==> src/rtl/sink_seq_table.sv <==
// sink_seq_table: per-source seen flag and last sequence number, with a
// combinational "not strictly increasing" compare for the addressed source.
module sink_seq_table #(
  parameter int NSRC = 16,
  parameter int SEQW = 32,
  parameter int IDXW = 4
) (
  input  logic            clk,
  input  logic            rst,
  input  logic            i_wr,
  input  logic [IDXW-1:0] i_idx,
  input  logic [SEQW-1:0] i_seq,
  output logic            o_order_err
);

  logic [NSRC-1:0] seen_q;
  logic [SEQW-1:0] last_seq_q [NSRC];

  always_ff @(posedge clk or posedge rst) begin
    if (rst) begin
      seen_q <= '0;
    end else if (i_wr) begin
      seen_q[i_idx] <= 1'b1;
    end
  end

  // last_seq needs no clear: an entry is only consulted once its seen bit is set.
  always_ff @(posedge clk) begin
    if (i_wr) begin
      last_seq_q[i_idx] <= i_seq;
    end
  end

  // Storage is read combinationally, so a write at one edge is already visible
  // to the compare in the following cycle (back-to-back packets need no stall).
  assign o_order_err = seen_q[i_idx] && (i_seq <= last_seq_q[i_idx]);

endmodule

==> config.mk <==
export PLATFORM = ihp-sg13g2
export DESIGN_NAME = sink_seq_table
export DESIGN_NICKNAME = d
export VERILOG_FILES = /design/src/rtl/sink_seq_table.sv
export SDC_FILE = /design/constraint.sdc
export NUM_CORES = 1
export LEC_CHECK = 0
export ABC_AREA = 1
export BUFFER_PORTS_ARGS = -buffer_cell sg13g2_buf_4
export CAP_MARGIN = 40
export CORE_MARGIN = 30
export CORE_UTILIZATION = 44
export DETAILED_ROUTE_END_ITERATION = 12
export PLACE_DENSITY_LB_ADDON = 0.12
export SYNTH_ARGS = -nofsm -noshare
export SYNTH_HDL_FRONTEND = slang
export SYNTH_SLANG_ARGS = --single-unit
==> constraint.sdc <==
create_clock -name clk -period 2.6 [get_ports clk]
set_clock_uncertainty 0.1 [all_clocks]
set_input_delay 0.39 -clock clk [delete_from_list [all_inputs] [get_ports clk]]
set_output_delay 0.39 -clock clk [all_outputs]
set_load 0.01 [all_outputs]
# After elaboration in Yosys (flattened, before gate mapping)
# Memory sizes are Yosys's and may differ from the RTL's.
# Cells that the tools add are included.
classes:
  bitwise: 1
  reduce_logical: 2
  n_lt_le_gt_ge: 3
  mux: 6
op_table:
  columns: ["cell", "n"]
  rows:
  - ["$le A32 B32 Y1", 1]
  - ["$or A16 B16 Y16", 1]
  - ["$lt A4 B5 Y1 const B", 1]
  - ["$bmux W1 S4", 1]
  - ["$demux W1 S4", 1]
  - ["$ge A4 B1 Y1 const B", 1]
  - ["$mux W1", 4]
  - ["$logic_and A1 B1 Y1", 2]
word_totals:
  output_inout_bits: 1
  n_memories: 1
  ramBits: 512
  register_bits: 16
  input_bits: 39
memory_table:
  columns: ["memory", "depth", "width", "read_ports", "rd_ports_with_merged_regs", "wr", "line_no", "text"]
  rows:
  - ["last_seq_q", 16, 32, 1, 0, 1, "17", "logic [SEQW-1:0] last_seq_q [NSRC];"]

# Depth between registers and ports, before layout
# Gate-level depths: netlist (run 1).
logic_depth:
  depth_word: 5
  ltp_mapped: 23
  ltp_nobuf: 20

# Least setup slack after synthesis (run 1)
# OpenSTA, ideal clock, no wires.
synth_timing:
  path_kind: "input -> output"
  from: "in i_idx[0]"
  to: "out o_order_err"
  arrival_ns: 1.663
  slack_ns: 0.447
  path_buffers: 5
  required_ns: 2.110
  cell_stages: 20
  cell_sequence: "buf_16 -> inv_8 -> nor2_2 -> buf_8 -> buf_16 -> buf_16 -> buf_16 -> a22oi_1 -> a21oi_2 -> nor2_2 -> nand2_2 -> nand2_2 -> nand2_2 -> nand2b_2 -> nor2_2 -> nand3b_1 -> nor2_2 -> nand2_2 -> nand2_2 -> a21oi_2"
synth_via:
  elab_chain_len: 3
synth_rtl:
  columns: ["item", "line_no", "text"]
  rows:
  - ["start: declaration", "11", "input logic [IDXW-1:0] i_idx,"]
  - ["$mem_v2 Z16 W32 / $bmux W1 S4 (equally long branches)", null, null]
  - ["$le A32 B32 Y1 / $mux W1 (equally long branches)", "36", "assign o_order_err = seen_q[i_idx] && (i_seq <= last_seq_q[i_idx]);"]
  - ["$logic_and A1 B1 Y1 *", "36", null]
  - ["end: declaration", "13", "output logic o_order_err"]
# Mark *: on every way between the ends. The rest lies on a longest branch, timed or not. The select of a mux whose other input is x is not followed.

# Worst setup path in the final report (run 1)
# Ends and elaborated chain as after synthesis.

==> results of run 1 <==
-- how the worst min path moves through the flow --
stage,startpoint,end,cells after the start
final,i_seq[6],last_seq_q[14][6]$_DFFE_PP_,3
after global routing,i_seq[6],last_seq_q[14][6]$_DFFE_PP_,3
after CTS,i_seq[6],last_seq_q[14][6]$_DFFE_PP_,3
after detailed placement,seen_q[1]$_DFFE_PP0P_,seen_q[1]$_DFFE_PP0P_,1
after global placement,seen_q[2]$_DFFE_PP0P_,seen_q[2]$_DFFE_PP0P_,1
after floorplan,seen_q[11]$_DFFE_PP0P_,seen_q[11]$_DFFE_PP0P_,1
-- power by group through the flow --
stage / clock (W) / combinational [W] / sequential [W]
floorplan: 0 / 0.00170 / 0.0136
global placement: 0 / 0.00217 / 0.0138
detailed placement: 0 / 0.00224 / 0.0138
CTS: 0.00808 / 0.00236 / 0.0138
global route: 0.00838 / 0.00272 / 0.0139
finish: 0.00801 / 0.00241 / 0.0138
-- per-layer routing --
layer,routed length (um),vias up,GRT usage (%)
Metal1,-,11100,-
Metal2,53900,9956,21.6
Metal3,47400,406,15.1
Metal4,2890,4,0.186
Metal5,56,-,0
-- sequential cells by signal (all words and copies together), names as in the netlist --
register and cells:
last_seq_q 512, seen_q 16
-- kinds of logic after synthesis --
logic type,after synthesis,share of synthesized area (%)
other,1,0.0155
AOI/OAI and AO/OA,766,15.5
xor gates and xnor gates,2,0.0622
DFF,528,55.4
buffers and inverters,321,8.58
and+or+nand+nor,1240,20.4
-- worst register-to-register path, stage by stage, from the launching register on --
cell	delay, ns
dfrbpq_1	0.21
nor2_1	0.06
a21oi_1	0.07
-- final cells by class --
| type | count | area [sq um] | area share (%) |
|---|---|---|---|
| multi-input combinational | 2008 | 17100 | 29.7 |
| sequential | 528 | 25900 | 44.8 |
| tie | 512 | 3720 | 6.44 |
| clock buffer | 97 | 4400 | 7.63 |
| timing repair buffer | 511 | 6080 | 10.5 |
| inverter | 79 | 486 | 0.843 |
-- per-stage QoR --
stage               cells  hold slack, ns  util (%)  total power [W]
finish               3735           0.131      54.5           0.0242
global route         3735          0.0618      54.5           0.0250
detailed placement   3606           0.175      49.1           0.0161
CTS                  3732          0.0677      54.3           0.0242
floorplan            3369           0.163         -           0.0153
global placement     3605           0.175      49.1           0.0160
-- repair_timing --
| item | 4_1_cts | 5_1_grt |
|---|---|---|
| pin swaps | 63 | 43 |
| cloned | 0 | 0 |
| setup endpoints to repair | 1 | 1 |
| gates resized for setup | 91 | 52 |
| setup buffers | 31 | 5 |
-- synthesized netlist by cell type, types with 2 or more instances --
| master | count | area share [%] |
|---|---|---|
| or2_1 | 7 | 0.14 |
| buf_4 | 17 | 0.53 |
| nor2b_1 | 9 | 0.17 |
| a21oi_1 | 276 | 5.4 |
| buf_1 | 112 | 1.7 |
| buf_2 | 56 | 1.1 |
| nor4_1 | 3 | 0.070 |
| inv_1 | 69 | 0.80 |
| inv_2 | 6 | 0.093 |
| xnor2_1 | 2 | 0.062 |
| nor2_2 | 42 | 0.98 |
| nand2_1 | 651 | 10 |
| o21ai_1 | 338 | 6.6 |
| inv_8 | 3 | 0.12 |
| buf_8 | 29 | 1.5 |
| a22oi_1 | 140 | 3.3 |
| a21oi_2 | 11 | 0.34 |
| nor3_1 | 3 | 0.058 |
| buf_16 | 28 | 2.7 |
| nor2b_2 | 2 | 0.054 |
| nand2b_1 | 9 | 0.17 |
| nand3_1 | 96 | 1.9 |
| nand2_2 | 25 | 0.58 |
| dfrbpq_1 | 528 | 55 |
| nand2b_2 | 2 | 0.062 |
| nor2_1 | 386 | 6.0 |
-- cells in the final DEF, fill, tap and decap left out, types with 2 or more instances in the layout --
master	Yosys	final
nand2b_2	2	2
nor2_2	42	69
or2_1	7	7
buf_8	29	57
inv_8	3	3
buf_1	112	302
dfrbpq_1	528	528
nand3_1	96	96
nor3_1	3	2
a21oi_2	11	33
inv_2	6	7
a22oi_1	140	140
nor2b_2	2	4
nor2b_1	9	7
nand2_2	25	38
buf_4	17	67
buf_2	56	63
xnor2_1	2	2
a21oi_1	276	254
nor4_2	0	2
nand2_1	651	638
tiehi	1	512
nand2b_1	9	9
nor2_1	386	359
o21ai_1	338	338
nor3_2	1	2
buf_16	28	119
inv_1	69	68
==> impl_metrics.toml, run 1 <==
[outcome]
status = "finished, violations left"
violations = "max-fanout violations"

[timing]
finalWorstSetupSlack_ns = 0.00601
max_slew.worst_pin.slew_ns = 0.637
setup_viol_count_final = 0
fmax_mhz = 386
drv_fanout = 1
tns_ns = 0
timing.slew.headroom_pct = 74.6
finalMaxSlewViolations = 0
fin_crit_sh_pct = 99.8
hold_viol = 0
post-route-min-period_ns = 2.59
rsz0062_at_grt = "true"

[critical_path]
crit_arrival_ns = 2.10
rrSetupSlack_ns = 2.03
r2r_end = "last_seq_q[5][25]$_DFFE_PP_"
path_buf_inv = 7
crit_path_frequent_cell = "nand2_1"
endpoint_kind = "primary output"
crit_end = "o_order_err"
required_ns = 2.11
critPathMaxFanout = 8
cp_cell_sequence = "buf_16, buf_16, nand2_2, inv_8, buf_4, buf_8, nand2_1, nand2_1, nor2_2, nor2_1, nor2_1, nand3_1, nand2_2, inv_1, nor3_2, nor2b_2, nand2_1, nand2_1, nand2_1, nand2_2, nand2_2, a21oi_2, buf_8"
rr_startpoint = "last_seq_q[5][25]$_DFFE_PP_"
worstSetupPathType = "in2out"
startpoint = "i_idx[0]"
rr_worst_depth = 2
path_depth = 23
cp_slowest_cell = "nand3_1"
critPathTopFamily = "simple AND/OR/NAND/NOR gates"
critPathLaunchType = "input port"
slowest_delay_ns = 0.19

[global_routing]
grt_pass1_vias = 21900
grt_overflow = 0
grt_max_degree = 17
grtUsageTotal_pct = 9.06
grt_pass1_wl_um = 157000
antenna_found_initial = 0

[clock_network]
htreeDepth = 4
cts_hold_buf = 0
clk_pin_slew_ns = 0.02
cts_buffer_depth = 3
cts_buffers = 83
worstSkewPairLatency_ns = 0.34
cts_sinks = 528
cts_tree = "done"
cts_root_buffer = "buf_16"

[die]
die_area_sq_um = 149000
initial_utilization_pct = 44.1
fp-row-count = 86
ios = 40
core-area_sq_um = 106000
fp.dieH_um = 386
nWellTaps = 0
die-width_um = 386

[pwr]
p_sw_share_pct = 18.9
p_int_w = 0.0196
combPwrFrac_pct = 10.0
power.density_nw_per_um2 = 419
p_clk_share_pct = 33.1
seqPwrFrac_pct = 56.9
p_switching_w = 0.00456
peakVddDrop_v = 0.0120
cellLeakagePower_nw = 3370

[final_layout]
layout-drive-gt1-share_pct = 12.5
syn_to_final_growth_pct = 23.5
fillers = 5920
num-nets-final = 3762
final_cell_area_sq_um = 57700
n_antenna_cell = 0

[synth]
synth.distinct_cells = 34
yosysSeqAreaShare_pct = 55.4
synth_seq_cells = 528
postSynthCellCount = 2858
ys_warn_count = 1
synth_flop_cell = "dfrbpq_1"
avgSynthCellArea_sq_um = 16.3
syn_area_sq_um = 46700

[routing]
wl_per_cell_um = 27.9
final_antenna_net_count = 0
first_iter_violations = 991
routed_via_density = 5.75
vias = 21500
drc = 0
firstDrtPassIters = 5
drt_wl_total_um = 104000

[hold_path]
hp-class = "in2reg"

[flow_run]
max_cap_viol_count = 0

[placed_design]
io_buffers = 39
place_area_sq_um = 52000
gp_congestion = 0.481
post-place-ws_ns = -0.317
dp_hpwl_um = 77900
No activity file was read; power rests on OpenSTA's default activity.
==> inputs of run 2 (changes only) <==
--- a/config.mk
+++ b/config.mk
@@ -10,3 +10,3 @@
 export CAP_MARGIN = 40
-export CORE_MARGIN = 30
+export CORE_MARGIN = 20
 export CORE_UTILIZATION = 44
--- a/constraint.sdc
+++ b/constraint.sdc
@@ -4,2 +4,2 @@
 set_output_delay 0.39 -clock clk [all_outputs]
-set_load 0.01 [all_outputs]
+set_load 0.02 [all_outputs]
==> run 2 against run 1 <==
Effect of this change:
- the run still ends with max-fanout violations unresolved
- flip-flop and latch count did not move
- total power fell by 0.14%
- via count fell by 0.69%
- count of clock-buffer cells in the layout did not move
- first-iteration DRC count fell by 8.5%
- final cell count rose by 0.16%
- combinational power fell by 2%
- sequential share of layout area rose by 0.19 points
- largest power group unchanged
==> impl_metrics.toml, run 2 (synthesized netlist as in run 1, its figures left out) <==
[outcome]
status = "finished, violations left"
violations = "max-fanout violations"

[final_layout]
final_cell_area_sq_um = 57400
n_antenna_cell = 0
largest_register = "last_seq_q"
layout-drive-gt1-share_pct = 12.0
syn_to_final_growth_pct = 23.0
reg.largest.list = "last_seq_q: 512 flops, seen_q: 16 flops"
stdcell_count = 3741
fillers = 5779
largest_reg_flops = 512
final_util_pct = 54.9
final_common_cell = "nand2_1"
final_cell_mix = "nand2_1 (635), dfrbpq_1 (528), tiehi (512)"
num-nets-final = 3768

[global_routing]
grt_max_degree = 17
grtUsageTotal_pct = 9.96
grt_overflow = 0
grt_pass1_vias = 21800
grt_pass1_wl_um = 155000
antenna_found_initial = 0

[pwr]
peakVddDrop_v = 0.0127
cellLeakagePower_nw = 3320
power_w = 0.0241
power.density_nw_per_um2 = 420

[die]
core-area_sq_um = 105000
fp-row-count = 85
die_area_sq_um = 134000
initial_utilization_pct = 44.7
nWellTaps = 0
die-width_um = 366
fp.dieH_um = 366
ios = 40

[flow_run]
max_cap_viol_count = 0

[placed_design]
place_inst = 3615
gp_congestion = 0.479
place_area_sq_um = 52000
dp_hpwl_um = 77200
io_buffers = 39

[timing]
timing.slew.headroom_pct = 77.3
fmax_mhz = 389
setup_viol_count_final = 0
max_slew.worst_pin.slew_ns = 0.570
hold_viol = 0
drv_fanout = 1
finalMaxSlewViolations = 0
fin_crit_sh_pct = 98.8
post-route-min-period_ns = 2.57
rsz0062_at_grt = "true"

[routing]
final_antenna_net_count = 0
drc = 0
firstDrtPassIters = 4
first_iter_violations = 907
wl_per_cell_um = 27.5
drt_wl_total_um = 103000
vias = 21300
routed_via_density = 5.71

[clock_network]
cts_hold_buf = 0
htreeDepth = 4
cts_buffer_depth = 3
clk_pin_slew_ns = 0.02
cts_root_buffer = "buf_16"
cts_sinks = 528
worstSkewPairLatency_ns = 0.34
cts_buffers = 83
cts_tree = "done"

[critical_path]
required_ns = 2.11
critPathMaxFanout = 8
crit_arrival_ns = 2.08
worstSetupPathType = "in2out"
critPathLaunchType = "input port"
endpoint_kind = "primary output"
rrSetupSlack_ns = 2.02

[hold_path]
hp-class = "in2reg"
run 2: what timing repair did:
| action | 4_1_cts | 5_1_grt |
|---|---|---|
| cloned | 0 | 0 |
| pin swaps | 30 | 53 |
| setup buffers | 19 | 13 |
| hold endpoints to repair | 0 | 0 |
| resized for setup | 39 | 72 |
| endpoints found under the setup margin | 1 | 1 |
run 2: where the power goes:
part / switching, W / internal (W)
clock network: 0.00260 / 0.00541
registers: 0.000602 / 0.0132
logic: 0.00135 / 0.00102
run 2: path summary, 6_finish.rpt:
path	startpoint	endpoint	cells after the start
worst max-delay path	i_idx[0]	o_order_err	25
worst min-delay path	i_seq[0]	last_seq_q[14][0]$_DFFE_PP_	3
worst max register to register	last_seq_q[4][11]$_DFFE_PP_	last_seq_q[4][11]$_DFFE_PP_	2
worst min register to register	seen_q[3]$_DFFE_PP0P_	seen_q[3]$_DFFE_PP0P_	1
max in group asynchronous	rst	seen_q[13]$_DFFE_PP0P_	3
min in group asynchronous	rst	seen_q[1]$_DFFE_PP0P_	3
run 2: final cells by class:
| class | count | area (sq um) | share of cell area, % |
|---|---|---|---|
| Sequential cell | 528 | 25900 | 45.0 |
| Multi-Input combinational cell | 2008 | 17100 | 29.7 |
| Clock buffer | 97 | 4400 | 7.66 |
| Tie cell | 512 | 3720 | 6.47 |
| Timing Repair Buffer | 517 | 5890 | 10.3 |
| Inverter | 79 | 484 | 0.844 |
run 2: per-layer routing:
metal	vias to the layer above	wire length (um)	part of all wire, %	global-route usage, %
Metal5	-	0	0	0
Metal4	0	2380	2.3	0.0348
Metal3	349	48100	47	17.3
Metal2	9837	52300	51	23.0
Metal1	11200	-	-	-
run 2: metrics by stage:
step | setup WS (ns) | setup TNS (ns) | hold slack, ns
finish | 0.0304 | 0 | 0.130
global route | -0.0992 | -0.0992 | 0.0522
CTS | -0.0479 | -0.0479 | 0.0769
detailed placement | -0.377 | -0.377 | 0.176
global placement | -0.151 | -0.151 | 0.174
floorplan | 0.425 | 0 | 0.163
run 2: critical path, stage by stage:
cell and delay [ns]:
buf_16 0.06, nand2_2 0.04, buf_8 0.08, inv_8 0.04, buf_8 0.08, buf_16 0.08, buf_8 0.09, buf_2 0.08
nand2_1 0.04, nand2_2 0.05, nor2_2 0.07, nor2_1 0.04, nor2_1 0.08, nand3_1 0.12, buf_1 0.09, nand3_1 0.04
nor3_1 0.04, nor2b_1 0.06, nand2_1 0.07, nand2_1 0.04, nand2_1 0.06, nand2_2 0.05, nand2_2 0.06, a21oi_2 0.09
buf_8 0.10
==> inputs of run 3 (changes only) <==
Settings changed: BUFFER_PORTS_ARGS -buffer_cell sg13g2_buf_4 to default, DONT_BUFFER_PORTS from default to 1.
Clock period 2.6 ns to 3.2 ns, I/O delays scaled along.
==> run 3 against run 2 <==
Effect of this change:
- the flow still finishes with violations (max-fanout violations)
- register-to-register slack improved by 0.60 ns
- final cell count fell by 4.4%
- first-iteration DRC count rose by 14%
- critical path depth fell by 7
- count of clock-buffer cells in the layout did not move
- global-route usage fell by 0.18 points
- flip-flop and latch count did not move
- die area did not move
- non-clock buffer count fell by 164
- largest cell class unchanged
- largest power group unchanged
==> impl_metrics.toml, run 3 (synthesized netlist as in run 1, its figures left out) <==
[outcome]
status = "finished, violations left"
violations = "max-fanout violations"

[timing]
fmax_mhz = 344
timing.slew.headroom_pct = 73.9
max_slew.worst_pin.slew_ns = 0.654
hold_viol = 0
setup_viol_count_final = 0
timing.hold.ws_ns = 0.147
fin_crit_sh_pct = 90.9
rsz0062_at_grt = "false"
post-route-min-period_ns = 2.91
finalMaxSlewViolations = 0
tns_ns = 0
drv_fanout = 1

[die]
core-area_sq_um = 105000
nWellTaps = 0
fp-row-count = 85
fp.dieH_um = 366
die-width_um = 366
ios = 40
initial_utilization_pct = 44.7
die_area_sq_um = 134000

[critical_path]
cp_slowest_cell = "buf_1"
rr_worst_depth = 2
critPathTopFamily = "simple AND/OR/NAND/NOR gates"
critPathMaxFanout = 60
path_depth = 18
worstSetupPathType = "in2out"
critPathLaunchType = "input port"
cp_cell_sequence = "inv_8, nor2_2, buf_1, buf_1, a22oi_1, a21oi_1, nor2_1, nand3_1, nand2_1, nand2_1, nand2_1, nand2_1, nand2_1, nand2_1, nand2_1, nor2_2, nand2_2, a21oi_2"
crit_arrival_ns = 2.33
endpoint_kind = "primary output"
crit_path_frequent_cell = "nand2_1"
required_ns = 2.62
path_buf_inv = 3
slowest_delay_ns = 0.26

[global_routing]
antenna_found_initial = 0
grt_pass1_wl_um = 151000
grtUsageTotal_pct = 9.78
grt_overflow = 0
grt_max_degree = 61
grt_pass1_vias = 21200

[routing]
metal4RoutedLength_um = 2580
wl_per_cell_um = 28.1
routed_via_density = 5.86
first_iter_violations = 1034
vias = 20900
routedLengthmetal2_um = 50500
drc = 0
firstDrtPassIters = 5
route.metal3.wl_um = 47300
drt_wl_total_um = 100000
final_antenna_net_count = 0

[clock_network]
cts_hold_buf = 0
cts_root_buffer = "buf_16"
cts_sinks = 528
cts_buffers = 83
cts_buffer_depth = 3
worstSkewPairLatency_ns = 0.33
htreeDepth = 4
cts_tree = "done"
clk_pin_slew_ns = 0.03

[final_layout]
largest_register = "last_seq_q"
final_cell_area_sq_um = 54200
reg.largest.list = "last_seq_q: 512 flops, seen_q: 16 flops"
final_common_cell = "nand2_1"
syn_to_final_growth_pct = 16.0
num-nets-final = 3604
final_cell_mix = "nand2_1 (651), dfrbpq_1 (528), tiehi (512)"
largest_reg_flops = 512
n_antenna_cell = 0
layout-drive-gt1-share_pct = 6.85

[placed_design]
gp_congestion = 0.464
dp_hpwl_um = 74500
io_buffers = 0
place_area_sq_um = 49700

[pwr]
cellLeakagePower_nw = 3450
power.density_nw_per_um2 = 358
peakVddDrop_v = 0.0169

[flow_run]
max_cap_viol_count = 0

[hold_path]
hp-class = "in2reg"
whs_path_depth = 2
[run 3: routing by layer]
| metal | track usage, % | vias up | share of wire (%) |
|---|---|---|---|
| Metal1 | - | 10800 | - |
| Metal4 | 0.0570 | 5 | 2.6 |
| Metal2 | 22.8 | 9766 | 50 |
| Metal5 | 0 | - | 0.070 |
| Metal3 | 16.8 | 377 | 47 |
[run 3: metrics by stage]
step           power (W)  utilization, %  worst slack [ns]  std cells
5_1_grt           0.0200            51.8           0.00688       3577
3_5_place_dp      0.0129            47.6             0.177       3477
6_report          0.0194            51.8             0.293       3577
2_1_floorplan     0.0124               -             0.845       3369
3_3_place_gp      0.0128            47.6             0.194       3477
4_1_cts           0.0194            51.8             0.168       3574
[run 3: final timing paths]
path                                        startpoint  slack [ns]                     endpoint
setup / recovery                              i_idx[1]        0.29                  o_order_err
hold / removal                                i_seq[6]        0.15  last_seq_q[14][6]$_DFFE_PP_
setup reg to reg           last_seq_q[7][21]$_DFFE_PP_        2.62  last_seq_q[7][21]$_DFFE_PP_
hold reg to reg                 seen_q[15]$_DFFE_PP0P_        0.18       seen_q[15]$_DFFE_PP0P_
max in group asynchronous                          rst        2.52        seen_q[6]$_DFFE_PP0P_
min in group asynchronous                          rst        0.43        seen_q[0]$_DFFE_PP0P_
[run 3: where the power goes]
| part | internal, W | switching (W) |
|---|---|---|
| Sequential | 0.0107 | 0.000474 |
| Clock | 0.00440 | 0.00212 |
| Combinational | 0.000675 | 0.00102 |
| Total | 0.0158 | 0.00361 |
[run 3: cell type report]
cell class,instances,area [sq um]
clock buffer,97,4400
tie,512,3720
inverter,79,484
multi-input combinational,2008,16800
timing repair buffer,353,2890
sequential,528,25900
fill,5970,50400
[run 3: worst reg2reg max path, delay by kind of cell (launching register included)]
kind / cells / stage delay (ns)
AO/OA/AOI/OAI: 1 / 0.06
flip-flops: 1 / 0.18
AND/OR/NAND/NOR: 1 / 0.10
[run 3: timing repair]
action,CTS,global route
setup buffers,0,3
gates resized for setup,0,2
setup endpoints to repair,0,1
endpoints found under the hold margin,0,0
